**config.mk**
```make
export PLATFORM = ihp-sg13g2
export DESIGN_NAME = mcu_core_p_flat
export DESIGN_NICKNAME = d
export VERILOG_FILES = /design/src/rtl/mcu_core_p_if.sv /design/src/rtl/mcu_core_p.sv /design/src/flat_wrapper.sv
export SDC_FILE = /design/constraint.sdc
export NUM_CORES = 1
export LEC_CHECK = 0
export BUFFER_PORTS_ARGS = -buffer_cell sg13g2_buf_4
export CELL_PAD_IN_SITES_DETAIL_PLACEMENT = 1
export CELL_PAD_IN_SITES_GLOBAL_PLACEMENT = 2
export CORE_MARGIN = 24
export CORE_UTILIZATION = 35
export CTS_BUF_LIST = sg13g2_buf_16
export DETAILED_ROUTE_END_ITERATION = 8
export PLACE_DENSITY_LB_ADDON = 0.1
export SLEW_MARGIN = 0
export SYNTH_ARGS = -nofsm -noshare
export SYNTH_HDL_FRONTEND = slang
export SYNTH_SLANG_ARGS = --single-unit
export TNS_END_PERCENT = 50
```
**constraint.sdc**
```tcl
create_clock -name clk -period 7.3 [get_ports clk]
set_clock_uncertainty 0.2 [all_clocks]
set_input_delay 0.365 -clock clk [delete_from_list [all_inputs] [get_ports clk]]
set_output_delay 0.365 -clock clk [all_outputs]
set_load 0.02 [all_outputs]
```
**src/rtl/mcu_core_p_if.sv**
```systemverilog
// ROM fetch bus between the accumulator core (master) and its synchronous program ROM (slave).
// rom_data is valid the cycle after the ROM samples rom_cs & rom_re.
interface mcu_core_p_if #(
    parameter int PW = 8
) ();
    logic [PW-1:0] rom_addr;
    logic          rom_cs;
    logic          rom_re;
    logic [15:0]   rom_data;

    modport master (output rom_addr, output rom_cs, output rom_re, input rom_data);
    modport slave  (input rom_addr, input rom_cs, input rom_re, output rom_data);
endinterface

```
**src/rtl/mcu_core_p.sv**
```systemverilog
// Multi-cycle accumulator MCU core: FETCH -> DECODE -> EXEC [-> MEMOP] with data RAM,
// carry flag, wide MUL product (acc_h), port I/O, conditional jumps and a sticky HALT state.
module mcu_core_p #(
    parameter int DW  = 16,
    parameter int PW  = 8,
    parameter int RAW = 4
) (
    input  logic          clk,
    input  logic          rst,
    mcu_core_p_if.master  rom,
    input  logic [DW-1:0] port_in,
    output logic [DW-1:0] port_out,
    output logic [DW-1:0] acc,
    output logic [DW-1:0] acc_h,
    output logic          carry,
    output logic          halted
);
    typedef enum logic [2:0] {
        FETCH  = 3'd0,
        DECODE = 3'd1,
        EXEC   = 3'd2,
        MEMOP  = 3'd3,
        HALT   = 3'd4
    } coreStateT;

    localparam logic [3:0] OP_LDI = 4'h1, OP_LD  = 4'h2, OP_ST  = 4'h3, OP_ADD = 4'h4;
    localparam logic [3:0] OP_SUB = 4'h5, OP_AND = 4'h6, OP_OR  = 4'h7, OP_XOR = 4'h8;
    localparam logic [3:0] OP_MUL = 4'h9, OP_IN  = 4'hA, OP_OUT = 4'hB, OP_JMP = 4'hC;
    localparam logic [3:0] OP_JZ  = 4'hD, OP_JC  = 4'hE, OP_HLT = 4'hF;

    coreStateT       stateR, nextStateS;
    logic [PW-1:0]   pcR;
    logic [15:0]     irR;
    logic [DW-1:0]   accR, accHR, portOutR, ramRdR;
    logic            carryR, haltedR, romCsR;
    logic [DW-1:0]   ramR [0:(1 << RAW)-1];

    logic [3:0]      opS;
    logic [DW-1:0]   immS;
    logic [PW-1:0]   jmpTargetS;
    logic [RAW-1:0]  ramAddrS;
    logic            needRamS, ramWeS;
    logic [DW:0]     sumS, diffS;
    logic [2*DW-1:0] prodS;

    assign opS        = irR[15:12];
    assign immS       = DW'(irR[11:0]);
    assign jmpTargetS = irR[PW-1:0];
    assign ramAddrS   = irR[RAW-1:0];
    assign needRamS   = (opS == OP_LD)  || (opS == OP_ADD) || (opS == OP_SUB) || (opS == OP_AND) ||
                        (opS == OP_OR)  || (opS == OP_XOR) || (opS == OP_MUL);
    // rst term keeps an ST from landing on the edge where reset is asserted
    assign ramWeS     = (stateR == EXEC) && (opS == OP_ST) && rst;
    assign sumS       = {1'b0, accR} + {1'b0, ramRdR};
    assign diffS      = {1'b0, accR} - {1'b0, ramRdR};
    assign prodS      = {{DW{1'b0}}, accR} * {{DW{1'b0}}, ramRdR};

    assign rom.rom_addr = pcR;
    assign rom.rom_cs   = romCsR;
    assign rom.rom_re   = romCsR;
    assign port_out     = portOutR;
    assign acc          = accR;
    assign acc_h        = accHR;
    assign carry        = carryR;
    assign halted       = haltedR;

    // State register and registered ROM strobe (asserted for the cycle spent in FETCH).
    always_ff @(posedge clk or negedge rst) begin
        if (!rst) begin
            stateR <= FETCH;
            romCsR <= 1'b0;
        end else begin
            stateR <= nextStateS;
            romCsR <= (nextStateS == FETCH);
        end
    end

    // Next-state decode; FETCH waits until the strobe is actually on the bus.
    always_comb begin
        nextStateS = stateR;
        case (stateR)
            FETCH: begin
                if (romCsR) nextStateS = DECODE;
                else        nextStateS = FETCH;
            end
            DECODE: nextStateS = EXEC;
            EXEC: begin
                if (opS == OP_HLT) nextStateS = HALT;
                else if (needRamS) nextStateS = MEMOP;
                else               nextStateS = FETCH;
            end
            MEMOP:   nextStateS = FETCH;
            HALT:    nextStateS = HALT;
            default: nextStateS = FETCH;
        endcase
    end

    // Architectural state: instruction latch, pc, accumulator, flags and ports.
    always_ff @(posedge clk or negedge rst) begin
        if (!rst) begin
            pcR      <= {PW{1'b0}};
            irR      <= 16'h0000;
            accR     <= {DW{1'b0}};
            accHR    <= {DW{1'b0}};
            portOutR <= {DW{1'b0}};
            carryR   <= 1'b0;
            haltedR  <= 1'b0;
        end else if (stateR == DECODE) begin
            irR <= rom.rom_data;
            pcR <= pcR + {{(PW-1){1'b0}}, 1'b1};
        end else if (stateR == EXEC) begin
            case (opS)
                OP_LDI: accR     <= immS;
                OP_IN:  accR     <= port_in;
                OP_OUT: portOutR <= accR;
                OP_JMP: pcR      <= jmpTargetS;
                OP_JZ:  if (accR == {DW{1'b0}}) pcR <= jmpTargetS;
                OP_JC:  if (carryR) pcR <= jmpTargetS;
                OP_HLT: haltedR  <= 1'b1;
                default: ;
            endcase
        end else if (stateR == MEMOP) begin
            case (opS)
                OP_LD:  accR <= ramRdR;
                OP_ADD: {carryR, accR} <= sumS;
                OP_SUB: {carryR, accR} <= diffS;
                OP_AND: accR <= accR & ramRdR;
                OP_OR:  accR <= accR | ramRdR;
                OP_XOR: accR <= accR ^ ramRdR;
                OP_MUL: begin
                    {accHR, accR} <= prodS;
                    carryR        <= 1'b0;
                end
                default: ;
            endcase
        end
    end

    // Data RAM: synchronous read launched in EXEC, ST write in EXEC; contents not reset.
    always_ff @(posedge clk) begin
        if (ramWeS) ramR[ramAddrS] <= accR;
        if (stateR == EXEC) ramRdR <= ramR[ramAddrS];
    end
endmodule
```
**src/flat_wrapper.sv**
```systemverilog
// flat-port wrapper written by rule: the top's interface ports become plain ports
module mcu_core_p_flat 
#(
    parameter int DW  = 16,
    parameter int PW  = 8,
    parameter int RAW = 4
)
  (clk, rst, port_in, port_out, acc, acc_h, carry, halted, rom_rom_addr, rom_rom_cs, rom_rom_re, rom_rom_data);
  mcu_core_p_if #(.PW(PW)) rom_i ();
  input  logic clk;
  input  logic rst;
  input  logic [DW-1:0] port_in;
  output logic [DW-1:0] port_out;
  output logic [DW-1:0] acc;
  output logic [DW-1:0] acc_h;
  output logic carry;
  output logic halted;
  output wire logic [$bits(rom_i.rom_addr)-1:0] rom_rom_addr;
  output wire logic [$bits(rom_i.rom_cs)-1:0] rom_rom_cs;
  output wire logic [$bits(rom_i.rom_re)-1:0] rom_rom_re;
  input wire logic [$bits(rom_i.rom_data)-1:0] rom_rom_data;
  assign rom_rom_addr = rom_i.rom_addr;
  assign rom_rom_cs = rom_i.rom_cs;
  assign rom_rom_re = rom_i.rom_re;
  assign rom_i.rom_data = rom_rom_data;
  mcu_core_p #(.DW(DW), .PW(PW), .RAW(RAW)) u_core (.clk(clk), .rst(rst), .rom(rom_i), .port_in(port_in), .port_out(port_out), .acc(acc), .acc_h(acc_h), .carry(carry), .halted(halted));
endmodule
```
==> results of run 1 <==
## how the worst max path moves through the flow
stage                     cells after the start     startpoint  slack (ns)          endpoint
after CTS                                    31  u_core.acc[2]        1.54  u_core.acc_h[14]
after global routing                         31  u_core.acc[2]        1.09  u_core.acc_h[14]
final                                        29  u_core.acc[0]        1.61  u_core.acc_h[14]
after floorplan                              35  u_core.acc[1]        3.06  u_core.acc_h[14]
after detailed placement                     31  u_core.acc[2]        1.53  u_core.acc_h[14]
after global placement                       31  u_core.acc[2]        1.61  u_core.acc_h[14]
## critical path: cells and delay by family (launching register included)
family / cells / cell delay [ns]
AND/OR/NAND/NOR: 10 / 1.64
XOR/XNOR: 3 / 0.54
AO/OA/AOI/OAI: 13 / 2.34
flip-flops: 1 / 0.25
buffers and inverters: 3 / 0.58
## Yosys cell counts
master	number	area (um2)
nand3_1	47	426
buf_1	267	1940
a22oi_1	57	618
tiehi	1	7.26
nor3_2	3	49.0
a221oi_1	48	697
nor2b_1	46	417
inv_1	84	457
inv_2	1	7.26
xor2_1	132	1920
nor3_1	44	399
and3_2	2	25.4
and3_1	13	165
and2_1	103	934
a21oi_1	176	1600
a21o_1	66	838
or3_1	8	102
mux2_1	276	5010
buf_4	24	348
nand2_2	8	87.1
nand2_1	460	3340
buf_8	33	778
nor4_1	23	250
a21oi_2	6	87.1
mux4_1	80	3050
buf_2	43	390
buf_16	2	90.7
dfrbpq_1	350	17100
nand2b_1	80	726
xnor2_1	355	5150
or4_1	3	43.5
or2_1	83	753
o21ai_1	330	2990
nor4_2	3	65.3
nor2_1	194	1410
and4_1	9	131
nand4_1	43	468
nand3b_1	9	114
## where the power goes
group / internal [mW] / switching (mW)
sequential: 2.95 / 0.179
combinational: 1.31 / 1.84
clock: 1.14 / 0.617
total: 5.40 / 2.64
## flip-flops by register name, summed over array words and instances (netlist names), 3 cells and up
name                 flops
u_core.acc              16
u_core.acc_h            16
u_core.ramRdR           16
u_core.port_out         16
u_core.rom.rom_addr      8
u_core.irR              16
u_core.stateR            3
u_core.ramR            256
## stage by stage
| stage | hold WS (ns) | area (um2) | worst slack [ns] | util [%] |
|---|---|---|---|---|
| 2_1_floorplan | 0.0623 | 55000 | 3.06 | - |
| 6_report | 0.0704 | 57800 | 1.61 | 38.6 |
| 3_5_place_dp | 0.0782 | 55000 | 1.53 | 36.7 |
| 3_3_place_gp | 0.0709 | 55000 | 1.61 | 36.7 |
| 4_1_cts | 0.00207 | 57800 | 1.54 | 38.5 |
| 5_1_grt | 0.0146 | 57800 | 1.09 | 38.6 |
## routing by layer
layer	GRT usage, %	routed length, um	vias to the layer above
Metal1	-	-	12700
Metal2	23.0	75400	11900
Metal3	15.5	63200	436
Metal4	0.327	3740	2
Metal5	0	1	-
## timing repair
| item | CTS | global route |
|---|---|---|
| endpoints found under the setup margin | 0 | 0 |
| hold buffers | 10 | 2 |
| setup buffers | 0 | 0 |
| endpoints found under the hold margin | 10 | 2 |
## logic make-up after synthesis
family                    synth area share [%]
and+or+nand+nor                           18.7
xor gates and xnor gates                  13.3
buffers and inverters                     7.56
other                                   0.0137
muxes                                     15.2
AOI/OAI and AO/OA                         12.9
DFF                                       32.3
## final cells by class
class,instances,area (um2),area share (%)
Clock buffer,57,2590,4.47
Clock inverter,1,7.26,0.0126
Inverter,85,464,0.804
Multi-Input combinational cell,2707,31900,55.1
Sequential cell,350,17100,29.7
Tie cell,272,1970,3.42
Timing Repair Buffer,411,3770,6.52
==> metrics.md, run 1 <==
| Metric | Value |
|---|---|
| Status | `completed` |
| Most frequent cells in the layout | `nand2_1 (460), xnor2_1 (355), dfrbpq_1 (350), o21ai_1 (330), buf_1 (306)` |
| Clock tree from TritonCTS | `done` |
| Power, Total | `around 8.0 mW` |
| Antenna cells | `0` |
| Antenna Nets Post-Route | `0` |
| Layout area overhead | `9.02%` |
| Nets | `between 3000 and 4000` |
| Crit path top cell by count | `o21ai_1` |
| Setup tns final | `0 ns` |
| CP Capture Type | `flop` |
| Resized cells post-CTS | `0` |
| Global-route wire length before repair | `~210000 um` |
| Global-route usage over all layers | `9.52%` |
| Register area share after synthesis | `between 30% and 40%` |
| Worst-case hold path end point | `u_core.irR[14]` |
| Synthesized instance count | `roughly 3500` |
| Die W | `437 um` |
| Cell variety after synth | `38` |
| Final hold violation count | `0` |
| Slowest cell on crit path | `a221oi_1` |
| Vias | `25100` |
| Die area | `0.191 mm2` |
| Clock Sinks | `350` |
| Worst-Margin Slew | `0.633 ns` |
| Final critical delay including setup and external delays | `about 5.7 ns` |
| Critical path class | `reg2reg` |
| Hold crit path type | `in2reg` |
| Worst slew margin | `around 75%` |
| Hold-critical path depth | `3` |
| Fin crit share | `between 70 and 80%` |
| R2R depth | `29` |
| 1st-pass router iterations | `5` |
| TritonCTS buffer count | `53` |
| Worst Path Max Fanout | `8` |
| Post-route insts no fill | `approximately 3900` |
| Antenna violations before repair | `1` |
| Post-Syn Area per Cell | `~15 um2` |
| DR vias/cell | `~6.5` |
| Die Ht | `between 400 and 500 um` |
| Start point of the worst hold path | `rom_rom_data[14]` |
| Startpoint Class | `flop` |
| Dpl cells | `~3800` |
| Critical Path RT | `7.27 ns` |
| Clock-pin slew on the worst setup and hold paths | `about 0.030 ns` |
| Maximum VDD drop | `between 3000 and 4000 uV` |
| Pins over their fanout limit | `0` |
| Max Cap Viol | `0` |
| I/O Buffers | `between 90 and 100` |
| Leakage | `roughly 5700 nW` |
| Drt drc | `0` |
| Core Region | `about 0.15 mm2` |
| Wire length per cell | `36.7 um` |
| Crit path DAT | `5.66 ns` |
| RSZ-0062 raised after global routing | `no` |
| Flops & latches, synth | `350` |
| RR Startpoint | `u_core.acc[0]` |
| Hpwl dp | `between 100000 and 150000 um` |
| Final setup vio count | `0` |
| Most common cell after layout, fill and taps aside | `nand2_1` |
| Well tap count | `0` |
| FILL cells | `about 11000` |
| I/O Pins | `94` |
| Final-report max-slew violation count | `0` |
| Reg2reg end | `u_core.acc_h[14]` |
| Fmax | `176 MHz` |
| Post-Route WL | `around 140000 um` |
| Starting Density | `between 30 and 40%` |
| Root Buffer | `buf_16` |
| R2R Setup Slk | `between 1.5 and 2 ns` |
| GR Overflow Total | `0` |
| Synthesized cell area | `between 0.05 and 0.06 mm2` |
| Synth warn | `1` |
| Maximum clock path buffer count | `3` |
| Pwr per Cell Area | `roughly 140 mW/mm2` |
| Largest net degree at the start of global routing | `9` |
| Rows | `~100` |
| Latest clock arrival within the worst-skew pair | `roughly 0.3 ns` |
| Gpl congestion | `roughly 0.5` |
| CTS H-tree lvls | `3` |
| Max incr delay on CP | `0.39 ns` |
| Vias in the first global route | `26600` |
| Share of cells above drive strength 1 | `4.48%` |
| Initial DRC count | `between 1000 and 1500` |
(Power assumes the default switching activity.)
==> inputs of run 2 (changes only) <==
- clock period: 7.3 -> 4.6 ns (I/O delays scaled with it)
==> run 2 against run 1 <==
Effect of this change:
- the run now ends with negative setup slack unresolved
- routed wire length grew 6.8%
- fmax grew 18%
- largest power group unchanged
- die area is the same
==> metrics.md, run 2 (synthesis gave the netlist of run 1 again) <==
| Metric | Value |
|---|---|
| Fmax | `208 MHz (+18%)` |
| Power, Total | `13.5 mW (+68%)` |
| Area of the multi-input gates | `0.0321 mm2 (+0.65%)` |
| Die Ht | `437 um (unchanged)` |
| Most frequent cells in the layout | `buf_1 (764), nand2_1 (444), xnor2_1 (355), dfrbpq_1 (339), o21ai_1 (330)` |
| Clock tree from TritonCTS | `done` |
| I/O Pins | `94 (unchanged)` |
| Root Buffer | `buf_16` |
| Storage cell area | `0.0172 mm2 (+0.12%)` |
| Core Region | `0.150 mm2 (unchanged)` |
| Worst Path Max Fanout | `7 (-1)` |
| Reg2reg end | `u_core.acc_h[14]` |
| Final hold violation count | `0 (unchanged)` |
| R2R depth | `36 (+24%)` |
| Gate family responsible for the most delay along the worst path | `compound AO/OA/AOI/OAI gates` |
| Biggest register | `u_core.ramR` |
| Crit path DAT | `4.76 ns (-0.90 ns)` |
| CP Capture Type | `flop` |
| Leakage | `5320 nW (-6.5%)` |
| Final-report max-slew violation count | `0 (unchanged)` |
| Most common cell after layout, fill and taps aside | `buf_1` |
| Status | `finished with violations` |
| FILL cells | `10700 (+0.65%)` |
| Hpwl dp | `125000 um (+7.0%)` |
| Wire length per cell | `33.9 um (-7.6%)` |
| Gpl congestion | `0.496 (+1.6%)` |
| Initial DRC count | `1301 (+13%)` |
| Pwr per Cell Area | `213 mW/mm2 (+53%)` |
| Clock Sinks | `350 (unchanged)` |
| Max FFs per register | `256 (unchanged)` |
| Nets | `4521 (+16%)` |
| Share of cells above drive strength 1 | `8.24% (+3.8 points)` |
| TritonCTS buffer count | `53 (unchanged)` |
| Final critical delay including setup and external delays | `4.81 ns (-0.881 ns)` |
| Maximum clock path buffer count | `3 (unchanged)` |
| Worst-case hold path end point | `u_core.acc[13]` |
| Post-route insts no fill | `4491 (+16%)` |
| Clock-pin slew on the worst setup and hold paths | `0.03 ns (about the same)` |
| Pins over their fanout limit | `0 (unchanged)` |
| Start point of the worst hold path | `port_in[13]` |
| 1st-pass router iterations | `5 (unchanged)` |
| R2R Setup Slk | `-0.21 ns (-1.82 ns)` |
| Maximum VDD drop | `5910 uV (+71%)` |
| I/O Buffers | `93 (unchanged)` |
| Failing checks | `negative setup slack` |
| Rows | `102 (unchanged)` |
| Antenna violations before repair | `0 (-1)` |
| Startpoint Class | `flop` |
| GR Overflow Total | `0 (unchanged)` |
| Starting Density | `35.4% (unchanged)` |
| Max incr delay on CP | `0.27 ns (-0.12 ns)` |
| Hold-critical path depth | `5 (+2)` |
| Global-route usage over all layers | `10.1% (+0.62 points)` |
| Critical Path RT | `4.56 ns (-2.71 ns)` |
| Drt drc | `0 (unchanged)` |
| Worst slew margin | `67.6% (-7.2 points)` |
| Antenna cells | `0 (unchanged)` |
| RSZ-0062 raised after global routing | `yes` |
| Max Cap Viol | `0 (unchanged)` |
| Final setup vio count | `4 (+4)` |
| Worst setup margin | `-0.208 ns (-1.82 ns)` |
| CTS H-tree lvls | `3 (unchanged)` |
| Worst-Margin Slew | `0.813 ns (+0.180 ns)` |
| RR Startpoint | `u_core.ramRdR[7]` |
| Hold crit path type | `in2reg` |
| Critical path class | `reg2reg` |
| Layout area overhead | `19.5%` |
| Antenna Nets Post-Route | `0 (unchanged)` |
| Slowest cell on crit path | `a221oi_1` |
| Fin crit share | `105% (+27 points)` |
| Global-route wire length before repair | `223000 um (+7.1%)` |
| Vias | `27300 (+8.8%)` |
| Die W | `437 um (unchanged)` |
| Die area | `0.191 mm2 (unchanged)` |
| Buf/Inv on CP | `10 (+7)` |
| Largest net degree at the start of global routing | `9 (unchanged)` |
| Post-Route WL | `152000 um (+6.8%)` |
| Latest clock arrival within the worst-skew pair | `0.30 ns (about the same)` |
| DR vias/cell | `6.07 (-5.9%)` |
| Vias in the first global route | `29100 (+9.2%)` |
| Well tap count | `0 (unchanged)` |
| Dpl cells | `4317 (+13%)` |
## run 2: cell types whose count changed in the layout (fill, tap and decap cells not counted), moves of 16 or more
cell,before,now
buf_8,0,30
nand2_1,460,444
nand2_2,8,24
buf_2,0,90
buf_1,306,764
buf_4,93,114
## run 2: what timing repair did
item	CTS	global route
pin swaps	73	43
setup buffers	73	45
hold buffers	19	0
gates resized for setup	50	50
hold endpoints to repair	19	0
endpoints found under the setup margin	8	12
## run 2: where the power goes
group	total [mW]	internal [mW]	switching [mW]
Sequential	4.91	4.69	0.222
Clock	2.81	1.80	1.00
Combinational	5.78	2.55	3.23
Total	13.5	9.04	4.46
## run 2: worst min-delay path: stages
cell,delay [ns]
buf_4,0.07
nand3_1,0.04
o21ai_1,0.06
nor2_1,0.06
a21oi_1,0.05
## run 2: per-layer routing
layer   global-route usage, %  routed length (um)
Metal5                      0                   9
Metal4                  0.186                2860
Metal3                   17.0               69600
Metal2                   24.0               79600
## run 2: worst max path at each step
stage                     startpoint                to  cells past startpoint
floorplan              u_core.acc[1]  u_core.acc_h[14]                     35
global placement    u_core.ramRdR[2]  u_core.acc_h[14]                     36
detailed placement     u_core.acc[0]  u_core.acc_h[14]                     34
CTS                    u_core.acc[2]  u_core.acc_h[14]                     36
global route           u_core.acc[0]  u_core.acc_h[14]                     38
finish              u_core.ramRdR[7]  u_core.acc_h[14]                     36
## run 2: layout make-up
class / count / share of cell area [%]
Timing Repair Buffer: 1018 / 14.3
Multi-Input combinational cell: 2707 / 50.6
Sequential cell: 350 / 27.1
Inverter: 85 / 0.736
Clock inverter: 2 / 0.0172
Clock buffer: 57 / 4.08
Tie cell: 272 / 3.12
## run 2: stage by stage
step	hold WS [ns]	util, %	TNS [ns]	worst slack, ns	cell area [um2]
after floorplan	0.0623	-	0	0.360	55000
after global placement	0.0714	39.6	-0.876	-0.286	59300
after detailed placement	0.0760	39.6	-1.86	-0.454	59300
after CTS	0.00509	41.9	-0.520	-0.178	62800
after global routing	0.0448	42.3	-2.63	-0.571	63300
final	0.0582	42.3	-0.510	-0.208	63300
